**config.mk**
```make
export PLATFORM = ihp-sg13g2
export DESIGN_NAME = jk_bank_sched
export DESIGN_NICKNAME = d
export VERILOG_FILES = /design/src/rtl/jk_sched_pkg.sv /design/src/rtl/jk_bank.sv /design/src/rtl/jk_bank_sched.sv
export SDC_FILE = /design/constraint.sdc
export NUM_CORES = 1
export LEC_CHECK = 0
export ABC_AREA = 1
export BUFFER_PORTS_ARGS = -buffer_cell sg13g2_buf_2
export CAP_MARGIN = 25
export CORE_ASPECT_RATIO = 0.6
export CORE_UTILIZATION = 35
export CTS_CLUSTER_SIZE = 4
export DETAILED_ROUTE_END_ITERATION = 6
export GPL_TIMING_DRIVEN = 1
export PLACE_DENSITY = 0.63
export SYNTH_ARGS = -nofsm -noshare
export SYNTH_HDL_FRONTEND = slang
export SYNTH_SLANG_ARGS = --single-unit
```
**constraint.sdc**
```tcl
create_clock -name clk -period 2.3 [get_ports clk]
set_input_delay 0.345 -clock clk [delete_from_list [all_inputs] [get_ports clk]]
set_output_delay 0.345 -clock clk [all_outputs]
set_load 0.005 [all_outputs]
```
**src/rtl/jk_sched_pkg.sv**
```systemverilog
// jk_sched_pkg
// Shared types and helpers for the JK bank scheduler.
//   jk_op_e        : command opcode (hold / clear / set / toggle)
//   sched_state_e  : scheduler FSM states
//   op_to_jk()     : maps an opcode to the {j,k} pair driven on selected bits
package jk_sched_pkg;

  typedef enum logic [1:0] {
    JK_HOLD = 2'b00,
    JK_CLR  = 2'b01,
    JK_SET  = 2'b10,
    JK_TGL  = 2'b11
  } jk_op_e;

  typedef enum logic {
    IDLE  = 1'b0,
    APPLY = 1'b1
  } sched_state_e;

  // Returns {j,k} for one bit cell under the given opcode.
  function automatic logic [1:0] op_to_jk(jk_op_e op);
    logic [1:0] jk;
    case (op)
      JK_HOLD: jk = 2'b00;
      JK_CLR:  jk = 2'b01;
      JK_SET:  jk = 2'b10;
      JK_TGL:  jk = 2'b11;
      default: jk = 2'b00;
    endcase
    return jk;
  endfunction

endpackage

```
**src/rtl/jk_bank.sv**
```systemverilog
// jk_bank
// A bank of N independent JK flip-flop bit cells.
// Ports:
//   clk     : rising-edge clock
//   rst     : synchronous active-high reset, clears every cell
//   j, k    : per-bit JK inputs
//   q, qbar : per-bit state and its complement
module jk_bank #(
  parameter int N = 8
) (
  input  logic         clk,
  input  logic         rst,
  input  logic [N-1:0] j,
  input  logic [N-1:0] k,
  output logic [N-1:0] q,
  output logic [N-1:0] qbar
);

  // Classic JK behaviour for each cell: 00 keep, 01 reset, 10 set, 11 invert.
  always_ff @(posedge clk) begin
    if (rst) begin
      q <= '0;
    end else begin
      for (int i = 0; i < N; i++) begin
        case ({j[i], k[i]})
          2'b00:   q[i] <= q[i];
          2'b01:   q[i] <= 1'b0;
          2'b10:   q[i] <= 1'b1;
          default: q[i] <= ~q[i];
        endcase
      end
    end
  end

  assign qbar = ~q;

endmodule

```
**src/rtl/jk_bank_sched.sv**
```systemverilog
// jk_bank_sched
// Two-requester round-robin scheduler that owns a bank of N JK bit cells.
// A command (op, mask, rep) is accepted from one requester, then applied
// to the bank for rep+1 consecutive cycles.
// Ports:
//   clk, rst                     : clock, synchronous active-high reset
//   reqX_valid/op/mask/rep       : command from requester X (X = 0, 1)
//   reqX_ready                   : requester X's command is taken this cycle
//   q, qbar                      : bank state and complement
//   busy                         : a command is being applied
//   gnt                          : requester owning the current/last command
//   done                         : one-cycle pulse after the final application
module jk_bank_sched
  import jk_sched_pkg::*;
#(
  parameter int N     = 8,
  parameter int REP_W = 4
) (
  input  logic             clk,
  input  logic             rst,
  input  logic             req0_valid,
  input  logic [1:0]       req0_op,
  input  logic [N-1:0]     req0_mask,
  input  logic [REP_W-1:0] req0_rep,
  output logic             req0_ready,
  input  logic             req1_valid,
  input  logic [1:0]       req1_op,
  input  logic [N-1:0]     req1_mask,
  input  logic [REP_W-1:0] req1_rep,
  output logic             req1_ready,
  output logic [N-1:0]     q,
  output logic [N-1:0]     qbar,
  output logic             busy,
  output logic             gnt,
  output logic             done
);

  sched_state_e     state, state_next;
  logic             ptr;
  logic             winner;
  logic             accept;
  logic             last_apply;
  jk_op_e           cmd_op;
  logic [N-1:0]     cmd_mask;
  logic [REP_W-1:0] remaining;
  logic [1:0]       cmd_jk;
  logic [N-1:0]     bank_j, bank_k;

  // State register for the IDLE/APPLY sequencer.
  always_ff @(posedge clk) begin
    if (rst) begin
      state <= IDLE;
    end else begin
      state <= state_next;
    end
  end

  // Next-state and handshake decode. In IDLE the winner is the pointer's
  // choice only under contention; a lone requester always wins. Ready is
  // purely combinational so the requester sees it in the accept cycle.
  always_comb begin
    state_next = state;
    winner     = 1'b0;
    accept     = 1'b0;
    last_apply = 1'b0;
    req0_ready = 1'b0;
    req1_ready = 1'b0;
    case (state)
      IDLE: begin
        if (req0_valid || req1_valid) begin
          winner     = (req0_valid && req1_valid) ? ptr : req1_valid;
          accept     = 1'b1;
          req0_ready = ~winner;
          req1_ready = winner;
          state_next = APPLY;
        end
      end
      APPLY: begin
        if (remaining == '0) begin
          last_apply = 1'b1;
          state_next = IDLE;
        end
      end
      default: state_next = IDLE;
    endcase
  end

  // Command capture, round-robin pointer and repeat counter. The pointer
  // flips to the loser after every accept so contention alternates. The
  // done pulse is registered off the last application, which lands it in
  // the cycle right after the final bank update; reset suppresses it.
  always_ff @(posedge clk) begin
    if (rst) begin
      ptr       <= 1'b0;
      gnt       <= 1'b0;
      cmd_op    <= JK_HOLD;
      cmd_mask  <= '0;
      remaining <= '0;
      done      <= 1'b0;
    end else begin
      done <= last_apply;
      if (accept) begin
        cmd_op    <= jk_op_e'(winner ? req1_op : req0_op);
        cmd_mask  <= winner ? req1_mask : req0_mask;
        remaining <= winner ? req1_rep : req0_rep;
        gnt       <= winner;
        ptr       <= ~winner;
      end else if (state == APPLY && remaining != '0) begin
        remaining <= remaining - 1'b1;
      end
    end
  end

  // Bank drive: only while applying, and only on masked bits; everything
  // else sees J=K=0 and holds.
  always_comb begin
    cmd_jk = op_to_jk(cmd_op);
    bank_j = '0;
    bank_k = '0;
    if (state == APPLY) begin
      bank_j = cmd_mask & {N{cmd_jk[1]}};
      bank_k = cmd_mask & {N{cmd_jk[0]}};
    end
  end

  assign busy = (state == APPLY);

  jk_bank #(.N(N)) u_bank (
    .clk  (clk),
    .rst  (rst),
    .j    (bank_j),
    .k    (bank_k),
    .q    (q),
    .qbar (qbar)
  );

endmodule

```
==> flow_summary_export.csv, run 1 <==
group,metric,value,unit
setup_path,arrival,1040,ps
timing,setup_viol,0,
global_routing,grt_pass1_wl,9530,um
clocking,cts_tree,"built",
global_routing,grt_pass1_vias,1590,
clocking,clk_latency,190,ps
die,initial_core_util,36.8,%
synth,synth_area_per_cell,13.7,um^2
die,die_h,102,um
synth,synth.distinct_cells,20,
global_routing,grt_use_metal3,10.7,%
flow_run,drv_cap,0,
clocking,h-tree-depth,2,
min_path,hp-class,"primary input to flop",
timing,drv_fanout,0,
clocking,clockBufferDepth,2,
cells_and_area,finalNetCount,311,
setup_path,end_kind,"primary output",
clocking,numCtsBuffers,5,
route,drtAntennaViolNets,0,
power,p_sw,0.208,mW
synth,netlist_area,2640,um^2
cells_and_area,final_cell_mix,"52 x buf_2, 46 x a21oi_1, 31 x inv_1",
setup_path,cp_max_fo,8,
global_routing,grt_overflow,0,
timing,fin_worst_skew,1.83,ps
die,rows,17,
timing,relSlewSlack,90.1,%
timing,slew_violations,0,
synth,synth_seq_cells,26,
setup_path,required,1960,ps
clocking,clk_pin_slew,50,ps
route,drcViolationCount,0,
global_routing,antenna_found_initial,0,
clocking,clockRootBuffer,"buf_4",
route,first_pass_iters,4,
die,nWellTaps,0,
clocking,cts.sinks,26,
synth,synth_comb_area_leader,"compound AO/OA/AOI/OAI gates",
synth,yosys.area_share.xor_xnor,0.549,%
cells_and_area,antenna_cells,0,
timing,final_hold_viol_count,0,
global_routing,track_usage,5.49,%
global_routing,grtUsagemetal4,0,%
placement,place_inst,272,
power,peakVddDrop,0.00360,V
synth,yosys.area_share.simple,18.2,%
placement,gp_congestion,0.531,
power,swShare,20.6,%
timing,worst_pin_slew,248,ps
setup_path,crit_type,"flop to primary output",
clocking,cts_setup_buffers,0,
die,die_area,15100,um^2
cells_and_area,drive_gt1_share,21.5,%
synth,yosysWarnings,1,
timing,rsz0062_at_grt,"false",
cells_and_area,mostFrequentLayoutCell,"buf_2",
synth,synthMuxAreaShare,0,%
die,boundaryPins,53,
synth,ys_seq_area_share,48.2,%
power,p_int,0.803,mW
setup_path,slowest_delay,300,ps
placement,port_buffers,52,
power,power_frac_clock,18.1,%
die,core,7190,um^2
timing,max_freq,722,MHz
synth,synth-compound-area-share,23.6,%
cells_and_area,area_growth,27.7,%
timing,post-route-period-util,60.2,%
power,power_frac_comb,15.3,%
route,via_per_inst,5.10,
clocking,postCtsResizedCells,0,
global_routing,busiest_layer,"Metal2",
setup_path,cp_slowest_cell,"dfrbpq_1",
power,seqPwrFrac,66.6,%
placement,dp_hpwl,4760,um
status,outcome,"complete, no violations",
timing,period_needed,1390,ps
power,p_per_area,300,nW/um^2
power,p_leak,245,nW
global_routing,grt_max_degree,9,
synth,syn_inst,193,
die,die_x,147,um
route,vias,1423,
global_routing,grt_util_metal2,11.2,%
cells_and_area,final_cells,279,
route,wl,5750,um
setup_path,crit_top_cell,"inv_1",
setup_path,critPathLaunchType,"flop",
clocking,cts_hold_buf,0,
route,routedWlPerCell,20.6,um
setup_path,crit_chain,"inv_1 -> o21ai_1 -> inv_2 -> nand2_1 -> inv_1 -> buf_2",
timing,fin_setup_tns,0,ps
route,drt_iter0_markers,89,
-- cell type report --
type	count	area (um^2)
clock inverters	2	10.9
fillers	468	3810
multi-input cells	128	1120
flip-flops and latches	26	1270
clock buffers	5	72.6
tie cells	26	189
inverters	30	165
repair buffers	62	544
-- metrics by stage --
| step | hold slack, ps | area (um^2) | setup slack (ps) | power, mW | utilization, % |
|---|---|---|---|---|---|
| finish | 293 | 3370 | 915 | 1.01 | 47.0 |
| detailed placement | 291 | 3290 | 969 | 0.835 | 45.8 |
| global route | 294 | 3370 | 788 | 1.06 | 47.0 |
| global placement | 294 | 3290 | 971 | 0.834 | 45.8 |
| CTS | 285 | 3370 | 916 | 1.02 | 47.0 |
| floorplan | 283 | 2830 | 1260 | 0.780 | - |
-- power by group through the flow --
| stage | Sequential [mW] | Combinational, mW | Clock, mW |
|---|---|---|---|
| final | 0.674 | 0.154 | 0.183 |
| after global routing | 0.675 | 0.175 | 0.209 |
| after detailed placement | 0.682 | 0.153 | 0 |
| after floorplan | 0.677 | 0.103 | 0 |
| after CTS | 0.673 | 0.153 | 0.192 |
| after global placement | 0.682 | 0.152 | 0 |
-- worst max-delay path: cells and delay by family (launching register included) --
kind,cells,cell delay [ps]
buffers and inverters,4,360
flip-flops,1,300
AO/OA/AOI/OAI,1,120
AND/OR/NAND/NOR,1,60
-- flip-flops by register name, summed over array words and instances, names as in the netlist --
name,flops
cmd_mask,8
u_bank.q,8
done,1
remaining,4
gnt,1
busy,1
ptr,1
cmd_op,2
-- Yosys cell counts --
| library cell | count | area share [%] |
|---|---|---|
| buf_2 | 3 | 1.0 |
| a21oi_2 | 1 | 0.55 |
| nand2_1 | 30 | 8.2 |
| inv_1 | 29 | 6.0 |
| nor2_1 | 7 | 1.9 |
| buf_4 | 2 | 1.1 |
| nor2_2 | 1 | 0.41 |
| xnor2_1 | 1 | 0.55 |
| a21oi_1 | 46 | 16 |
| o21ai_1 | 20 | 6.9 |
| nor3_1 | 3 | 1.0 |
| nand4_1 | 2 | 0.82 |
| buf_1 | 3 | 0.82 |
| nand3_1 | 5 | 1.7 |
| inv_2 | 1 | 0.27 |
| tiehi | 1 | 0.27 |
| nor2b_1 | 9 | 3.1 |
| a22oi_1 | 1 | 0.41 |
| nand3b_1 | 2 | 0.96 |
| dfrbpq_1 | 26 | 48 |
-- path summary, 6_finish.rpt --
check | slack [ps] | from | to | depth (start not counted)
max | 910 | busy | req0_ready | 6
min | 290 | rst | cmd_mask[0] | 2
max reg2reg | 1050 | busy | cmd_mask[1] | 7
min reg2reg | 310 | gnt | gnt | 2
-- layer usage --
layer	routed length, um	up-vias
Metal3	3080	7
Metal4	21	0
Metal1	-	799
Metal5	0	-
Metal2	2650	617
-- cell families after synthesis --
family,after synthesis
other cells,1
simple gates,59
xor+xnor,1
buf+inv,38
flops,26
compound gates,68
Power figures use the tool's default switching activity.
==> run 2: changes to the inputs <==
- ABC_AREA: 1 -> 0
- clock period: 2.3 -> 1.3 ns (I/O delays scaled with it)
==> run 2 against run 1 <==
  * Routed wire length is 3.6% higher
  * Critical path depth fell by 2
  * Cell count fell by 6.5%
  * Largest cell class unchanged
  * Flip-flop and latch count unchanged
  * Combinational power increased by 56%
==> flow_summary_export.csv, run 2 <==
group,metric,value,unit
status,outcome,"complete, no violations",
timing,post-route-period-util,92.7,%
die,die_area,15200,um^2
synth,syn_inst,177,
placement,port_buffers,52,
setup_path,required,1110,ps
cells_and_area,mostFrequentLayoutCell,"buf_2",
clocking,h-tree-depth,2,
power,p_per_area,522,nW/um^2
cells_and_area,final_cells,261,
route,metal4WireLength,24,um
global_routing,grt_pass1_vias,1490,
global_routing,grt_overflow,0,
synth,yosys-top-cells-count,"26 x dfrbpq_1, 23 x nand3_1, 18 x a21oi_1",
synth,yosysTopAreaCell,"dfrbpq_1",
die,rows,17,
cells_and_area,drive_gt1_share,24.1,%
clocking,cts_hold_buf,0,
clocking,postCtsResizedCells,0,
synth,netlist_area,2670,um^2
route,wl_metal3,2950,um
global_routing,grt_pass1_wl,9410,um
route,via_per_inst,5.30,
die,die_x,148,um
setup_path,r2r_setup_slack,280,ps
timing,period_needed,1210,ps
timing,max_freq,830,MHz
die,initial_core_util,37.0,%
synth,yosysWarnings,1,
synth,ys_seq_area_share,47.7,%
global_routing,grt_max_degree,9,
power,peakVddDrop,0.0160,V
cells_and_area,reg_top3,"cmd_mask: 8 flops, u_bank.q: 8 flops, remaining: 4 flops",
synth,synth_seq_cells,26,
clocking,clockBufferDepth,2,
timing,fin_worst_skew,4.67,ps
clocking,numCtsBuffers,5,
synth,synth_area_per_cell,15.1,um^2
cells_and_area,regArea,1270,um^2
timing,drv_fanout,0,
clocking,cts_tree,"built",
cells_and_area,multi_input_area,1160,um^2
placement,pre_cts_ws,275,ps
placement,place_inst,254,
clocking,clk_latency,200,ps
route,wl,5960,um
route,drtAntennaViolNets,0,
timing,fin_setup_tns,0,ps
timing,slew_violations,0,
synth,yosysMostFrequentCell,"dfrbpq_1",
route,routedWlPerCell,22.8,um
timing,rsz0062_at_grt,"false",
cells_and_area,num-fill-cells,455,
setup_path,crit_type,"flop to primary output",
die,die_h,103,um
cells_and_area,area_growth,25.8,%
clocking,cts_setup_buffers,0,
timing,fin_ws,94.9,ps
setup_path,crit_chain,"buf_2 -> nand2b_1 -> nor2_1 -> buf_2",
power,p_leak,252,nW
route,wl_metal2,2980,um
synth,netlist_top_cells_area,"dfrbpq_1 48%, nand3_1 7.8%, a21o_1 6.2%",
cells_and_area,finalNetCount,293,
global_routing,track_usage,5.50,%
min_path,hp-class,"primary input to flop",
synth,synth.distinct_cells,29,
die,core,7220,um^2
flow_run,drv_cap,0,
timing,relSlewSlack,89.8,%
setup_path,slowest_delay,280,ps
global_routing,antenna_found_initial,0,
timing,final_hold_viol_count,0,
die,nWellTaps,0,
cells_and_area,antenna_cells,0,
setup_path,cp_max_fo,8,
clocking,cts.sinks,26,
clocking,clk_pin_slew,50,ps
route,vias,1383,
setup_path,crit_top_cell,"buf_2",
timing,setup_viol,0,
clocking,clockRootBuffer,"buf_4",
setup_path,cp_slowest_cell,"dfrbpq_1",
route,first_pass_iters,4,
synth,netlist.area_leader.share,47.7,%
cells_and_area,final_cell_mix,"55 x buf_2, 26 x dfrbpq_1, 26 x tiehi",
timing,worst_pin_slew,255,ps
synth,synth_flop_cell,"dfrbpq_1",
placement,gp_congestion,0.498,
setup_path,arrival,1010,ps
route,drcViolationCount,0,
die,boundaryPins,53,
setup_path,end_kind,"primary output",
setup_path,critPathLaunchType,"flop",
placement,dp_hpwl,4850,um
route,drt_iter0_markers,69,
## run 2: cell type report
cell class / count / share of cell area [%]
Sequential cell: 26 / 37.9
Multi-Input combinational cell: 123 / 34.5
Timing Repair Buffer: 65 / 17.0
Tie cell: 26 / 5.62
Inverter: 14 / 2.49
Clock buffer: 5 / 2.16
Clock inverter: 2 / 0.324
## run 2: logic make-up (layout without fill, tap and decap cells)
family	after synthesis	in the layout	synth area share, %
compound gates	44	44	17.5
xor+xnor	1	1	0.544
buf+inv	27	86	8.63
flops	26	26	47.7
other cells	1	26	0.272
simple gates	78	78	25.4
## run 2: critical path, delay by kind of cell (launching register included)
kind | cells | cell delay [ps]
DFF | 1 | 280
buffers and inverters | 2 | 270
and+or+nand+nor | 2 | 260
## run 2: metal layers
layer / up-vias / GRT usage, % / share of wire [%]
Metal4: 0 / 0 / 0.40
Metal3: 11 / 9.87 / 50
Metal2: 606 / 12.4 / 50
Metal5: - / 0 / 0
Metal1: 766 / - / -
## run 2: power by group
part,total (mW),switching (mW),internal (mW)
clock,0.330,0.183,0.147
sequential,1.18,0.0328,1.15
combinational,0.241,0.131,0.110
## run 2: final timing paths
path	from	endpoint	cells past startpoint
hold / removal	req1_mask[3]	cmd_mask[3]	3
hold reg to reg	remaining[3]	done	1
setup / recovery	busy	req1_ready	4
setup reg to reg	busy	remaining[1]	5
## run 2: metrics by stage
| stage | power (mW) | hold slack (ps) | utilization (%) | cell area (um^2) |
|---|---|---|---|---|
| after CTS | 1.76 | 162 | 46.5 | 3360 |
| final | 1.75 | 168 | 46.5 | 3360 |
| after floorplan | 1.35 | 255 | - | 2850 |
| after detailed placement | 1.43 | 265 | 45.4 | 3270 |
| after global routing | 1.82 | 178 | 46.5 | 3360 |
| after global placement | 1.43 | 270 | 45.4 | 3270 |
==> run 3: changes to the inputs <==
- CORE_ASPECT_RATIO: 0.6 -> default
==> run 3 against run 2 <==
  * Critical path type unchanged
  * Power fell by 0.63%
  * Combinational power fell by 2%
  * Routed wire length fell by 4.3%
  * Highest routed layer unchanged
==> flow_summary_export.csv, run 3 (synthesis gave the netlist of run 2 again) <==
group,metric,value,unit
status,outcome,"complete, no violations",
die,rows,22,
timing,max_freq,875,MHz
setup_path,arrival,950,ps
cells_and_area,final_cell_mix,"53 x buf_2, 26 x dfrbpq_1, 26 x tiehi",
power,p_leak,248,nW
global_routing,grt_max_degree,9,
setup_path,reg2reg_to,"u_bank.q[2]",
die,core,7220,um^2
global_routing,grt_pass1_vias,1438,
timing,rsz0062_at_grt,"false",
min_path,hp-class,"primary input to flop",
die,die_area,15000,um^2
setup_path,cp_max_fo,7,
power,peakVddDrop,0.00410,V
cells_and_area,fin_util,46.5,%
timing,relSlewSlack,93.0,%
min_path,hold_start,"rst",
cells_and_area,mostFrequentLayoutCell,"buf_2",
cells_and_area,num-fill-cells,476,
clocking,clk_latency,200,ps
global_routing,track_usage,5.45,%
clocking,cts_setup_buffers,0,
cells_and_area,antenna_cells,0,
min_path,min_to,"remaining[1]",
die,boundaryPins,53,
placement,pre_cts_ws,294,ps
setup_path,end_kind,"primary output",
timing,slew_violations,0,
route,wl,5700,um
timing,hold_slack,170,ps
clocking,clockBufferDepth,2,
cells_and_area,drive_gt1_share,23.3,%
flow_run,drv_cap,0,
route,drt_iter0_markers,49,
timing,fin_ws,157,ps
route,via_per_inst,5.06,
timing,worst_pin_slew,175,ps
placement,gp_congestion,0.471,
cells_and_area,finalNetCount,294,
timing,period_needed,1140,ps
clocking,cts.sinks,26,
timing,fin_setup_tns,0,ps
setup_path,r2r_setup_slack,280,ps
timing,post-route-period-util,87.9,%
min_path,holdPathStages,2,
route,routedWlPerCell,21.8,um
placement,port_buffers,52,
die,die_h,122,um
cells_and_area,area_growth,26.0,%
clocking,cts_hold_buf,0,
clocking,numCtsBuffers,5,
clocking,clockRootBuffer,"buf_4",
setup_path,ff2ff_path_depth,5,
cells_and_area,reg_top3,"cmd_mask: 8 flops, u_bank.q: 8 flops, remaining: 4 flops",
setup_path,critPathLaunchType,"flop",
route,vias,1327,
clocking,h-tree-depth,2,
clocking,clk_pin_slew,50,ps
timing,fin_worst_skew,5.15,ps
clocking,cts_tree,"built",
placement,dp_hpwl,4630,um
setup_path,crit_type,"flop to primary output",
global_routing,antenna_found_initial,0,
timing,final_hold_viol_count,0,
global_routing,grt_overflow,0,
route,drcViolationCount,0,
cells_and_area,final_cells,262,
die,die_x,122,um
timing,drv_fanout,0,
setup_path,r2r-start,"busy",
timing,setup_viol,0,
die,initial_core_util,36.9,%
placement,place_inst,255,
die,nWellTaps,0,
route,drtAntennaViolNets,0,
route,first_pass_iters,4,
clocking,postCtsResizedCells,0,
power,p_per_area,518,nW/um^2
setup_path,required,1110,ps
global_routing,grt_pass1_wl,8910,um
run 3: cell types whose count changed in the layout (fill, tap and decap cells not counted):
cell	delta
buf_2	-2
buf_1	+3
run 3: how the worst max path moves through the flow:
stage | start | to
global placement | req1_valid | req1_ready
floorplan | busy | remaining[2]
CTS | busy | req1_ready
global route | busy | req1_ready
finish | busy | req1_ready
detailed placement | req0_valid | cmd_mask[5]
run 3: per-stage QoR:
step	power [mW]	area (um^2)
floorplan	1.35	2850
global placement	1.43	3280
detailed placement	1.43	3280
CTS	1.76	3360
global route	1.82	3360
finish	1.74	3360
run 3: worst max-delay path, stage by stage, from the launching register on:
cell and delay (ps):
dfrbpq_1 230, buf_1 160, nand2b_1 130, nor2_1 120
buf_2 110
run 3: area by class of cell:
type                    count  area (um^2)  area share, %
clock buffers               5         72.6           2.16
clock inverters             2         10.9          0.324
inverters                  14         83.5           2.48
multi-input cells         123         1160           34.4
flip-flops and latches     26         1270           37.9
tie cells                  26          189           5.61
repair buffers             66          575           17.1
run 3: per-layer routing:
metal | vias up | routed length (um) | global-route usage, %
Metal2 | 544 | 3350 | 14.0
Metal3 | 17 | 2310 | 8.42
Metal1 | 766 | - | -
Metal5 | - | 0 | 0
Metal4 | 0 | 44 | 0
run 3: where the power goes:
part	switching (mW)	internal, mW
clock	0.182	0.147
sequential	0.0277	1.15
combinational	0.126	0.110
total	0.335	1.41
